<file path="src/rtl/d8_pkg.sv">
// Shared constants and types for the d8 register file.
// Pure declarations; no logic, latency or flow control of its own.
package d8_pkg;
  localparam int D8_NREG = 8;
  localparam int D8_DW   = 8;
  localparam int D8_AW   = $clog2(D8_NREG);

  typedef logic [D8_AW-1:0] reg_idx_t;

  localparam logic [D8_DW-1:0] D8_RST_DAT = '0;
endpackage

</file>
<file path="src/rtl/d8_reg_read_port.sv">
// One read port: newest-source forward mux (incoming write > pending > array) into an output register.
// Latency 1 cycle; never stalls, holds its value while rd_en is low.
import d8_pkg::*;

module d8_reg_read_port #(
  parameter int DW = D8_DW,
  parameter int AW = D8_AW
) (
  input  logic          clk,
  input  logic          rst_n,
  input  logic          rd_en,
  input  logic [AW-1:0] rd_sel,
  input  logic          wr_w,
  input  logic [AW-1:0] wr_sel,
  input  logic [DW-1:0] wr_dat,
  input  logic          pend_v,
  input  logic [AW-1:0] pend_sel,
  input  logic [DW-1:0] pend_dat,
  input  logic [DW-1:0] arr_dat,
  output logic [DW-1:0] rd_dat
);

  always_ff @(posedge clk) begin
    if (!rst_n) begin
      rd_dat <= DW'(D8_RST_DAT);
    end else if (rd_en) begin
      if (wr_w && (wr_sel == rd_sel))
        rd_dat <= wr_dat;
      else if (pend_v && (pend_sel == rd_sel))
        rd_dat <= pend_dat;
      else
        rd_dat <= arr_dat;
    end
  end

endmodule

</file>
<file path="src/rtl/d8_registres.sv">
// Register file with one-deep pending write stage and two forwarding read ports (D8_REG_ZERO_EN: r0 reads 0).
// Write-to-array 2 edges, read latency 1 cycle; never back-pressures.
import d8_pkg::*;

module d8_registres #(
  parameter  int NREG = D8_NREG,
  parameter  int DW   = D8_DW,
  localparam int AW   = $clog2(NREG)
) (
  input  logic          sys_clk,
  input  logic          sys_rst_n,
  input  logic          wr_w,
  input  logic [AW-1:0] wr_sel,
  input  logic [DW-1:0] wr_dat,
  input  logic          rd_en_a,
  input  logic [AW-1:0] rd_sel_a,
  input  logic          rd_en_b,
  input  logic [AW-1:0] rd_sel_b,
  output logic [DW-1:0] rd_dat_a,
  output logic [DW-1:0] rd_dat_b,
  output logic          pend_v,
  output logic [AW-1:0] pend_sel
);

  logic [DW-1:0] mem [NREG];
  logic [DW-1:0] pend_dat;
  logic          wr_take;

  // Dropping r0 writes at capture keeps r0 out of the array, the pending
  // stage and the forward path, so every read of r0 naturally returns 0.
`ifdef D8_REG_ZERO_EN
  assign wr_take = wr_w && (wr_sel != '0);
`else
  assign wr_take = wr_w;
`endif

  always_ff @(posedge sys_clk) begin
    if (!sys_rst_n) begin
      for (int i = 0; i < NREG; i++) mem[i] <= DW'(D8_RST_DAT);
      pend_v   <= 1'b0;
      pend_sel <= '0;
      pend_dat <= DW'(D8_RST_DAT);
    end else begin
      if (pend_v) mem[pend_sel] <= pend_dat;
      pend_v   <= wr_take;
      pend_sel <= wr_take ? wr_sel : '0;
      pend_dat <= wr_take ? wr_dat : DW'(D8_RST_DAT);
    end
  end

  d8_reg_read_port #(.DW(DW), .AW(AW)) u_port_a (
    .clk      (sys_clk),
    .rst_n    (sys_rst_n),
    .rd_en    (rd_en_a),
    .rd_sel   (rd_sel_a),
    .wr_w     (wr_take),
    .wr_sel   (wr_sel),
    .wr_dat   (wr_dat),
    .pend_v   (pend_v),
    .pend_sel (pend_sel),
    .pend_dat (pend_dat),
    .arr_dat  (mem[rd_sel_a]),
    .rd_dat   (rd_dat_a)
  );

  d8_reg_read_port #(.DW(DW), .AW(AW)) u_port_b (
    .clk      (sys_clk),
    .rst_n    (sys_rst_n),
    .rd_en    (rd_en_b),
    .rd_sel   (rd_sel_b),
    .wr_w     (wr_take),
    .wr_sel   (wr_sel),
    .wr_dat   (wr_dat),
    .pend_v   (pend_v),
    .pend_sel (pend_sel),
    .pend_dat (pend_dat),
    .arr_dat  (mem[rd_sel_b]),
    .rd_dat   (rd_dat_b)
  );

endmodule

</file>
<file path="config.mk">
export PLATFORM = asap7
export DESIGN_NAME = d8_registres
export DESIGN_NICKNAME = d
export VERILOG_FILES = /design/src/rtl/d8_pkg.sv /design/src/rtl/d8_reg_read_port.sv /design/src/rtl/d8_registres.sv
export SDC_FILE = /design/constraint.sdc
export NUM_CORES = 1
export LEC_CHECK = 0
export BUFFER_PORTS_ARGS = -buffer_cell BUFx2_ASAP7_75t_R
export CAP_MARGIN = 20
export CORE_ASPECT_RATIO = 0.75
export CORE_MARGIN = 2
export CORE_UTILIZATION = 55
export CORNER = BC
export DETAILED_ROUTE_END_ITERATION = 8
export GPL_ROUTABILITY_DRIVEN = 0
export PLACE_DENSITY = 0.78
export SYNTH_ARGS = -nofsm -noshare
export SYNTH_HDL_FRONTEND = slang
export SYNTH_SLANG_ARGS = --single-unit
</file>
<file path="constraint.sdc">
# times in ps, capacitances in fF
create_clock -name sys_clk -period 200 [get_ports sys_clk]
set_input_delay 60 -clock sys_clk [delete_from_list [all_inputs] [get_ports sys_clk]]
set_output_delay 60 -clock sys_clk [all_outputs]
set_load 0.5 [all_outputs]
</file>
==> results.sh, run 1 <==
export IMPL_peakVddDrop_mv=4.881
export IMPL_wirelength_um=1939
export IMPL_drc=0
export IMPL_die_y_um=14.40
export IMPL_leakagePower_nw=57.74
export IMPL_final_nets=711
export IMPL_drtIter0Drc=172
export IMPL_cts_max_path_buffers=2
export IMPL_arrival_ps=141
export IMPL_ys_seq_elements=92
export IMPL_slowest_stage="DFFHQNx1"
export IMPL_area_growth_pct=10.15
export IMPL_p_sw_uw=415.3
export IMPL_worstHoldPathType="input port to flip-flop"
export IMPL_boundaryPins=42
export IMPL_power_share_clock=0.321
export IMPL_synthArstFlopShare=0
export IMPL_endpoint_kind="primary output"
export IMPL_switching_share=0.2747
export IMPL_startpoint_type="flip-flop"
export IMPL_hold_worst_slack_ps=21.36
export IMPL_cts_buffers=9
export IMPL_wl_m2_um=759
export IMPL_io_buffers=41
export IMPL_avgViaCountPerCell=8.224
export IMPL_clk_latency_ps=50
export IMPL_synth_ff_type="DFFHQNx1"
export IMPL_worstReg2RegStart="pend_sel[2]"
export IMPL_rows=37
export IMPL_die_area_um2=257.3
export IMPL_final_cell_area_um2=87.36
export IMPL_worst_slew_pin_slew_ps=79.59
export IMPL_cpMostUsedCell="BUFx6f"
export IMPL_required_ps=140
export IMPL_combPwrFrac=0.206
export IMPL_fin_ws_ps=-1.203
export IMPL_drive_above_1_share=0.3588
export IMPL_dp_hpwl_um=1471
export IMPL_synthesis_area_um2=79.32
export IMPL_synth_nets=656
export IMPL_clock_skew_ps=3.438
export IMPL_ys_types=23
export IMPL_synth_top_area_frac=0.3382
export IMPL_crit_path_start="pend_sel[2]"
export IMPL_cts_root_buf="BUFx4"
export IMPL_tritoncts="built"
export IMPL_synthCells=634
export IMPL_yosys_warnings=1
export IMPL_finalHoldViolCount=0
export IMPL_ys_top_cells_by_area="DFFHQNx1 34%, OAI21x1 14%, AO21x1 8.8%"
export IMPL_cts_clk_slew_worst_paths_ps=21
export IMPL_hold_path_startpoint="wr_dat[2]"
export IMPL_routed_wl_m3_um=852
export IMPL_cp_num_buf_inv=3
export IMPL_drtAntennaViolNets=0
export IMPL_slew_headroom=0.7513
export IMPL_ctsHoldBuffers=0
export IMPL_yosysMostFrequentCell="OAI21x1"
export IMPL_place_ws_ps=-24.82
export IMPL_grt_max_degree=65
export IMPL_period_minus_slack_ps=201.2
export IMPL_seq_area_frac_synth=0.3382
export IMPL_status="finished, violations left"
export IMPL_p_int_mw=1.096
export IMPL_cpLargestDelayFamily="flip-flops"
export IMPL_die_x_um=17.87
export IMPL_postPlaceCellArea_um2=83.76
export IMPL_vias=6316
export IMPL_grt_pass1_vias=5362
export IMPL_max_stage_delay_ps=46
export IMPL_violations="setup timing"
export IMPL_wl_m4_um=295
export IMPL_finalMaxSlewViolations=0
export IMPL_crit_fanout=7
export IMPL_insertedDiodeCount=0
export IMPL_htreeDepth=3
export IMPL_yosysTopAreaCell="DFFHQNx1"
export IMPL_cap_violations=0
export IMPL_rsz0062_at_grt="yes"
export IMPL_fp_coreArea_um2=137.6
export IMPL_grt_remaining_overflow=0
export IMPL_power_share_sequential=0.473
export IMPL_grt_pass1_wl_um=2941
export IMPL_wl_per_cell_um=2.525
export IMPL_power_density_nw_per_um2=17300
export IMPL_grt_usage=0.08871
export IMPL_path_class="flip-flop to primary output"
export IMPL_max_freq_mhz=4970
export IMPL_synthTopCellsByCount="96 x OAI21x1, 92 x DFFHQNx1, 80 x AO21x1, 73 x OR3x1, 52 x AND2x2"
export IMPL_fin_crit_sh=1.006
export IMPL_crit_chain="BUFx6f > INVx6 > BUFx6f"
export IMPL_setup_viol=1
export IMPL_drt_pass1_iterations=4
export IMPL_finalPower_mw=1.512
export IMPL_initial_core_util=0.5766
export IMPL_avgSynthCellArea_um2=0.1251
export IMPL_cts_sinks=92
## timing repair
| action | CTS | global route |
|---|---|---|
| gates resized for setup | 8 | 6 |
| setup buffers | 5 | 9 |
| endpoints found under the setup margin | 3 | 20 |
| pin swaps | 1 | 1 |
## worst paths after layout
kind	slack [ps]	end	cells past startpoint
max	-1	pend_sel[2]	3
min	21	pend_dat[2]	2
max reg2reg	1	u_port_a.rd_dat[2]	7
min reg2reg	46	mem[3][1]	2
## state kept, by name, indices dropped and copies added (netlist names)
register	count
pend_v	1
pend_dat	8
u_port_a.rd_dat	8
pend_sel	3
mem	64
u_port_b.rd_dat	8
## power groups by stage
| stage | combinational [mW] | clock, mW | sequential, mW |
|---|---|---|---|
| CTS | 0.304 | 0.484 | 0.716 |
| floorplan | 0.247 | 0 | 0.741 |
| global route | 0.322 | 0.503 | 0.716 |
| global placement | 0.297 | 0 | 0.744 |
| detailed placement | 0.300 | 0 | 0.744 |
| finish | 0.311 | 0.485 | 0.716 |
## stage by stage
step	util	setup TNS, ps	cells
after floorplan	-	-76.69	634
after global placement	0.6089	-325.6	738
after detailed placement	0.6089	-351.9	738
after CTS	0.6280	-0.6634	759
after global routing	0.6351	-7.548	768
final	0.6351	-1.203	768
## routing by layer
layer | up-vias | global-route usage | part of all wire
M7 | - | 0 | 0
M6 | 0 | 0 | 0
M1 | 2326 | - | -
M5 | 0 | 0.01543 | 0.017
M4 | 43 | 0.02787 | 0.15
M3 | 538 | 0.1601 | 0.44
M2 | 3409 | 0.2289 | 0.39
## layout by cell type (no fill, tap or decap), drive strengths merged
cell type | Yosys | final
NOR2 | 3 | 3
AOI22 | 16 | 16
AND2 | 52 | 52
BUF | 60 | 117
XOR2 | 6 | 6
XNOR2 | 6 | 6
OAI21 | 96 | 96
AND3 | 21 | 21
AO21 | 80 | 80
OA21 | 16 | 16
NAND2 | 17 | 17
OR4 | 4 | 4
OR3 | 73 | 73
OA211 | 48 | 48
DFFHQN | 92 | 92
INV | 44 | 47
## cell type report
cell class	instances	area, um^2
multi-input cells	438	44.72
clock buffers	13	1.735
inverters	44	2.056
flip-flops and latches	92	26.84
repair buffers	104	9.564
fillers	669	50.20
clock inverters	3	0.2916
well taps	74	2.158
## kinds of logic (layout without fill, tap and decap cells)
group | Yosys count | in the layout | share of synthesized area
compound gates | 256 | 256 | 0.3500
simple gates | 170 | 170 | 0.1884
buf+inv | 104 | 164 | 0.09816
flops | 92 | 92 | 0.3382
xor+xnor | 12 | 12 | 0.02518
Note: power is estimated with default switching activity, not from simulation.
==> run 2, diff against run 1 <==
- PLACE_DENSITY: 0.78 -> 0.85
==> results.sh, run 2 (synthesized netlist as in run 1, its figures left out) <==
export IMPL_grt_usage=0.08853
export IMPL_max_stage_delay_ps=47
export IMPL_power_density_nw_per_um2=16820
export IMPL_rsz0062_at_grt="yes"
export IMPL_dp_hpwl_um=1458
export IMPL_cts_root_buf="BUFx4"
export IMPL_rr_worst_depth=7
export IMPL_boundaryPins=42
export IMPL_endpoint_kind="primary output"
export IMPL_wl_per_cell_um=2.548
export IMPL_die_y_um=14.40
export IMPL_place_inst=735
export IMPL_die_area_um2=257.3
export IMPL_place_ws_ps=-22.44
export IMPL_cts_max_path_buffers=2
export IMPL_startpoint_type="flip-flop"
export IMPL_io_buffers=41
export IMPL_leakagePower_nw=57.11
export IMPL_cap_violations=0
export IMPL_period_minus_slack_ps=200.8
export IMPL_die_x_um=17.87
export IMPL_grt_max_degree=55
export IMPL_rows=37
export IMPL_setup_viol=1
export IMPL_final_cells=764
export IMPL_initial_core_util=0.5766
export IMPL_slew_headroom=0.7565
export IMPL_finalHoldViolCount=0
export IMPL_top_register="mem"
export IMPL_ctsHoldBuffers=0
export IMPL_finalMaxSlewViolations=0
export IMPL_crit_chain="BUFx6f > INVx6 > BUFx6f"
export IMPL_drt_pass1_iterations=4
export IMPL_avgViaCountPerCell=8.182
export IMPL_fin_crit_sh=1.004
export IMPL_grt_pass1_wl_um=2942
export IMPL_postPlaceCellArea_um2=83.56
export IMPL_seqCellArea_um2=26.84
export IMPL_mostFrequentLayoutCells="96 x OAI21x1, 91 x DFFHQNx1, 80 x AO21x1, 73 x OR3x1, 52 x AND2x2"
export IMPL_final_cell_area_um2=87.10
export IMPL_routed_wl_m3_um=863
export IMPL_grt_remaining_overflow=0
export IMPL_n_fill_cell=636
export IMPL_insertedDiodeCount=0
export IMPL_tritoncts="built"
export IMPL_wl_m2_um=739
export IMPL_worstHoldPathType="input port to flip-flop"
export IMPL_slowest_stage="DFFHQNx1"
export IMPL_wl_m4_um=301
export IMPL_status="finished, violations left"
export IMPL_grt_pass1_vias=5330
export IMPL_drc=0
export IMPL_fin_ws_ps=-0.7530
export IMPL_final_nets=707
export IMPL_final_common_cell="OAI21x1"
export IMPL_fp_coreArea_um2=137.6
export IMPL_peakVddDrop_mv=5.371
export IMPL_drtIter0Drc=208
export IMPL_area_growth_pct=9.816
export IMPL_vias=6251
export IMPL_max_freq_mhz=4981
export IMPL_cpMostUsedCell="BUFx6f"
export IMPL_clk_latency_ps=51
export IMPL_finalCoreUtilization=0.6332
export IMPL_hold_depth=2
export IMPL_clock_skew_ps=4.620
export IMPL_drive_above_1_share=0.3565
export IMPL_cts_sinks=92
export IMPL_hold_worst_slack_ps=19.63
export IMPL_htreeDepth=3
export IMPL_arrival_ps=141
export IMPL_path_class="flip-flop to primary output"
export IMPL_worst_slew_pin_slew_ps=77.92
export IMPL_crit_fanout=6
export IMPL_largest_reg_flops=64
export IMPL_cts_buffers=9
export IMPL_required_ps=140
export IMPL_drtAntennaViolNets=0
export IMPL_wirelength_um=1947
export IMPL_violations="setup timing"
export IMPL_cts_clk_slew_worst_paths_ps=24
export IMPL_multi_input_area_um2=44.72
run 2: cell types whose count changed in the layout (fill, tap and decap cells not counted):
cell / before / now
INVx6: 2 / 4
INVx2: 1 / 2
INVx3: 1 / 0
CKINVDCx6p67: 0 / 1
BUFx3: 46 / 41
INVx1: 41 / 40
BUFx6f: 18 / 20
BUFx4f: 1 / 0
INVx5: 1 / 2
BUFx12: 3 / 0
INVx8: 0 / 1
BUFx2: 40 / 39
run 2: worst max-delay path: cells and delay by family, from the launching register on:
kind                   cells  cell delay [ps]
flip-flops                 1               47
buffers and inverters      3               39
run 2: per-layer routing:
metal / global-route usage / vias to the layer above / share of wire
M7: 0 / - / 0
M5: 0.01933 / 0 / 0.022
M1: - / 2317 / -
M6: 0 / 0 / 0
M3: 0.1569 / 543 / 0.44
M2: 0.2249 / 3359 / 0.38
M4: 0.03179 / 32 / 0.15
run 2: path summary, 6_finish.rpt:
kind                            slack [ps]            endpoint         from
worst max-delay path                  -0.8         pend_sel[2]  pend_sel[2]
worst max register to register           3  u_port_a.rd_dat[0]  pend_sel[2]
worst min register to register          47           mem[1][5]    mem[1][5]
worst min-delay path                    20         pend_dat[3]    wr_dat[3]
run 2: stage by stage:
step	power, mW	setup TNS, ps
CTS	1.454	-7.958
global placement	1.039	-281.7
finish	1.465	-0.7530
detailed placement	1.042	-325.4
floorplan	0.9887	-76.69
global route	1.493	-5.786
run 2: area by class of cell:
cell class | instances | area share
inverters | 44 | 0.02377
well taps | 74 | 0.02477
multi-input cells | 438 | 0.5134
clock inverters | 7 | 0.01205
flip-flops and latches | 92 | 0.3082
repair buffers | 100 | 0.1073
clock buffers | 9 | 0.01055
run 2: repair_timing:
action / 4_1_cts / 5_1_grt
setup buffers: 5 / 8
gates resized for setup: 12 / 7
endpoints found under the setup margin: 4 / 20
pin swaps: 0 / 2
run 2: where the power goes:
| group | leakage (nW) | internal, mW | switching (mW) |
|---|---|---|---|
| combinational | 40.6 | 0.157 | 0.154 |
| sequential | 15.2 | 0.707 | 0.00915 |
| clock | 1.39 | 0.145 | 0.293 |
==> run 3, diff against run 2 <==
--- a/config.mk
+++ b/config.mk
@@ -16,2 +16,3 @@
 export PLACE_DENSITY = 0.85
+export SLEW_MARGIN = 20
 export SYNTH_ARGS = -nofsm -noshare
--- a/constraint.sdc
+++ b/constraint.sdc
@@ -4,2 +4,2 @@
 set_output_delay 60 -clock sys_clk [all_outputs]
-set_load 0.5 [all_outputs]
+set_load 5 [all_outputs]
==> results.sh, run 3 (synthesized netlist as in run 1, its figures left out) <==
export IMPL_clock_skew_ps=4.435
export IMPL_required_ps=244
export IMPL_p_int_mw=1.189
export IMPL_fin_ws_ps=-3.978
export IMPL_finalHoldViolCount=0
export IMPL_drtIter0Drc=181
export IMPL_grt_remaining_overflow=0
export IMPL_dp_hpwl_um=1465
export IMPL_top_register="mem"
export IMPL_rows=37
export IMPL_wl_m2_um=724
export IMPL_die_area_um2=257.3
export IMPL_cts_clk_slew_worst_paths_ps=24
export IMPL_rsz0062_at_grt="yes"
export IMPL_cts_sinks=92
export IMPL_routed_wl_m3_um=910
export IMPL_worstHoldPathType="input port to flip-flop"
export IMPL_wl_m4_um=304
export IMPL_final_common_cell="OAI21x1"
export IMPL_drtAntennaViolNets=0
export IMPL_p_sw_uw=446.1
export IMPL_initial_core_util=0.5766
export IMPL_fp_coreArea_um2=137.6
export IMPL_drc=0
export IMPL_n_fill_cell=657
export IMPL_vias=6261
export IMPL_final_nets=720
export IMPL_seqCellArea_um2=26.84
export IMPL_drt_pass1_iterations=4
export IMPL_combPwrFrac=0.203
export IMPL_boundaryPins=42
export IMPL_cts_buffers=9
export IMPL_cts_max_path_buffers=2
export IMPL_worst_slew_pin_slew_ps=77.21
export IMPL_avgViaCountPerCell=8.058
export IMPL_htreeDepth=3
export IMPL_grt_pass1_vias=5455
export IMPL_setup_viol=9
export IMPL_insertedDiodeCount=0
export IMPL_max_freq_mhz=4902
export IMPL_switching_share=0.2728
export IMPL_area_growth_pct=12.61
export IMPL_crit_fanout=8
export IMPL_mostFrequentLayoutCells="96 x OAI21x1, 91 x DFFHQNx1, 80 x AO21x1, 73 x OR3x1, 52 x AND2x2"
export IMPL_status="finished, violations left"
export IMPL_power_share_clock=0.359
export IMPL_finalMaxSlewViolations=0
export IMPL_cap_violations=0
export IMPL_leakagePower_nw=60.86
export IMPL_startpoint_type="flip-flop"
export IMPL_largest_reg_flops=64
export IMPL_final_cell_area_um2=89.32
export IMPL_grt_max_degree=35
export IMPL_io_buffers=41
export IMPL_peakVddDrop_mv=6.985
export IMPL_path_class="flip-flop to flip-flop"
export IMPL_drive_above_1_share=0.3684
export IMPL_power_share_sequential=0.439
export IMPL_postPlaceCellArea_um2=84.78
export IMPL_wl_per_cell_um=2.539
export IMPL_ctsHoldBuffers=0
export IMPL_grt_usage=0.09001
export IMPL_die_x_um=17.87
export IMPL_wirelength_um=1973
export IMPL_fin_crit_sh=1.020
export IMPL_power_density_nw_per_um2=18310
export IMPL_violations="setup timing"
export IMPL_arrival_ps=248
export IMPL_clk_latency_ps=51
export IMPL_slew_headroom=0.7587
export IMPL_grt_pass1_wl_um=2990
export IMPL_endpoint_kind="flip-flop"
export IMPL_tns_ps=-19.71
export IMPL_die_y_um=14.40
export IMPL_period_minus_slack_ps=204.0
export IMPL_tritoncts="built"
export IMPL_multi_input_area_um2=44.72
export IMPL_cts_root_buf="BUFx4"
==> run 3: what timing repair did <==
action	in CTS	in global routing
resized for setup	20	6
endpoints found under the setup margin	4	17
pin swaps	2	2
setup buffers	7	9
==> run 3: worst paths after layout <==
path                    start                  to  slack, ps  cells past startpoint
hold reg to reg     mem[3][5]           mem[3][5]         46                      2
setup reg to reg  pend_sel[1]  u_port_a.rd_dat[0]         -4                      7
hold / removal      wr_dat[0]         pend_dat[0]         21                      2
setup / recovery  pend_sel[1]  u_port_a.rd_dat[0]         -4                      7
==> run 3: final cells by class <==
class | instances | area share
tap | 74 | 0.02416
timing repair buffer | 113 | 0.1221
inverter | 44 | 0.02351
clock inverter | 3 | 0.003754
clock buffer | 13 | 0.02530
multi-input combinational | 438 | 0.5007
sequential | 92 | 0.3005
==> run 3: critical path, stage by stage (launching register included) <==
cell and delay [ps]:
DFFHQNx2 50, BUFx3 18, XNOR2x2 25, OR4x2 39, BUFx6f 20, OAI21x1 10, AO21x1 14, OA211x2 19
==> run 3: per-stage QoR <==
step	hold WS, ps	power (mW)	instances	utilization	setup slack [ps]
after floorplan	43.90	1.006	634	-	-12.09
after global placement	45.73	1.058	745	0.6163	-22.26
after detailed placement	45.82	1.062	745	0.6163	-23.73
after CTS	20.63	1.625	768	0.6427	-1.262
after global routing	19.34	1.662	777	0.6493	-4.349
final	21.14	1.635	777	0.6493	-3.978
==> run 3: power by group through the flow <==
stage	Combinational [mW]	Clock (mW)	Sequential [mW]
4_1_cts	0.324	0.583	0.717
5_1_grt	0.342	0.602	0.718
6_report	0.331	0.586	0.717
3_3_place_gp	0.312	0	0.746
3_5_place_dp	0.316	0	0.746
2_1_floorplan	0.264	0	0.741
==> run 3: routing by layer <==
| metal | up-vias | share of wire | GRT usage |
|---|---|---|---|
| M1 | 2343 | - | - |
| M2 | 3331 | 0.37 | 0.2231 |
| M3 | 544 | 0.46 | 0.1676 |
| M4 | 43 | 0.15 | 0.03073 |
| M5 | 0 | 0.017 | 0.01683 |
| M6 | 0 | 0 | 0 |
| M7 | - | 0 | 0 |
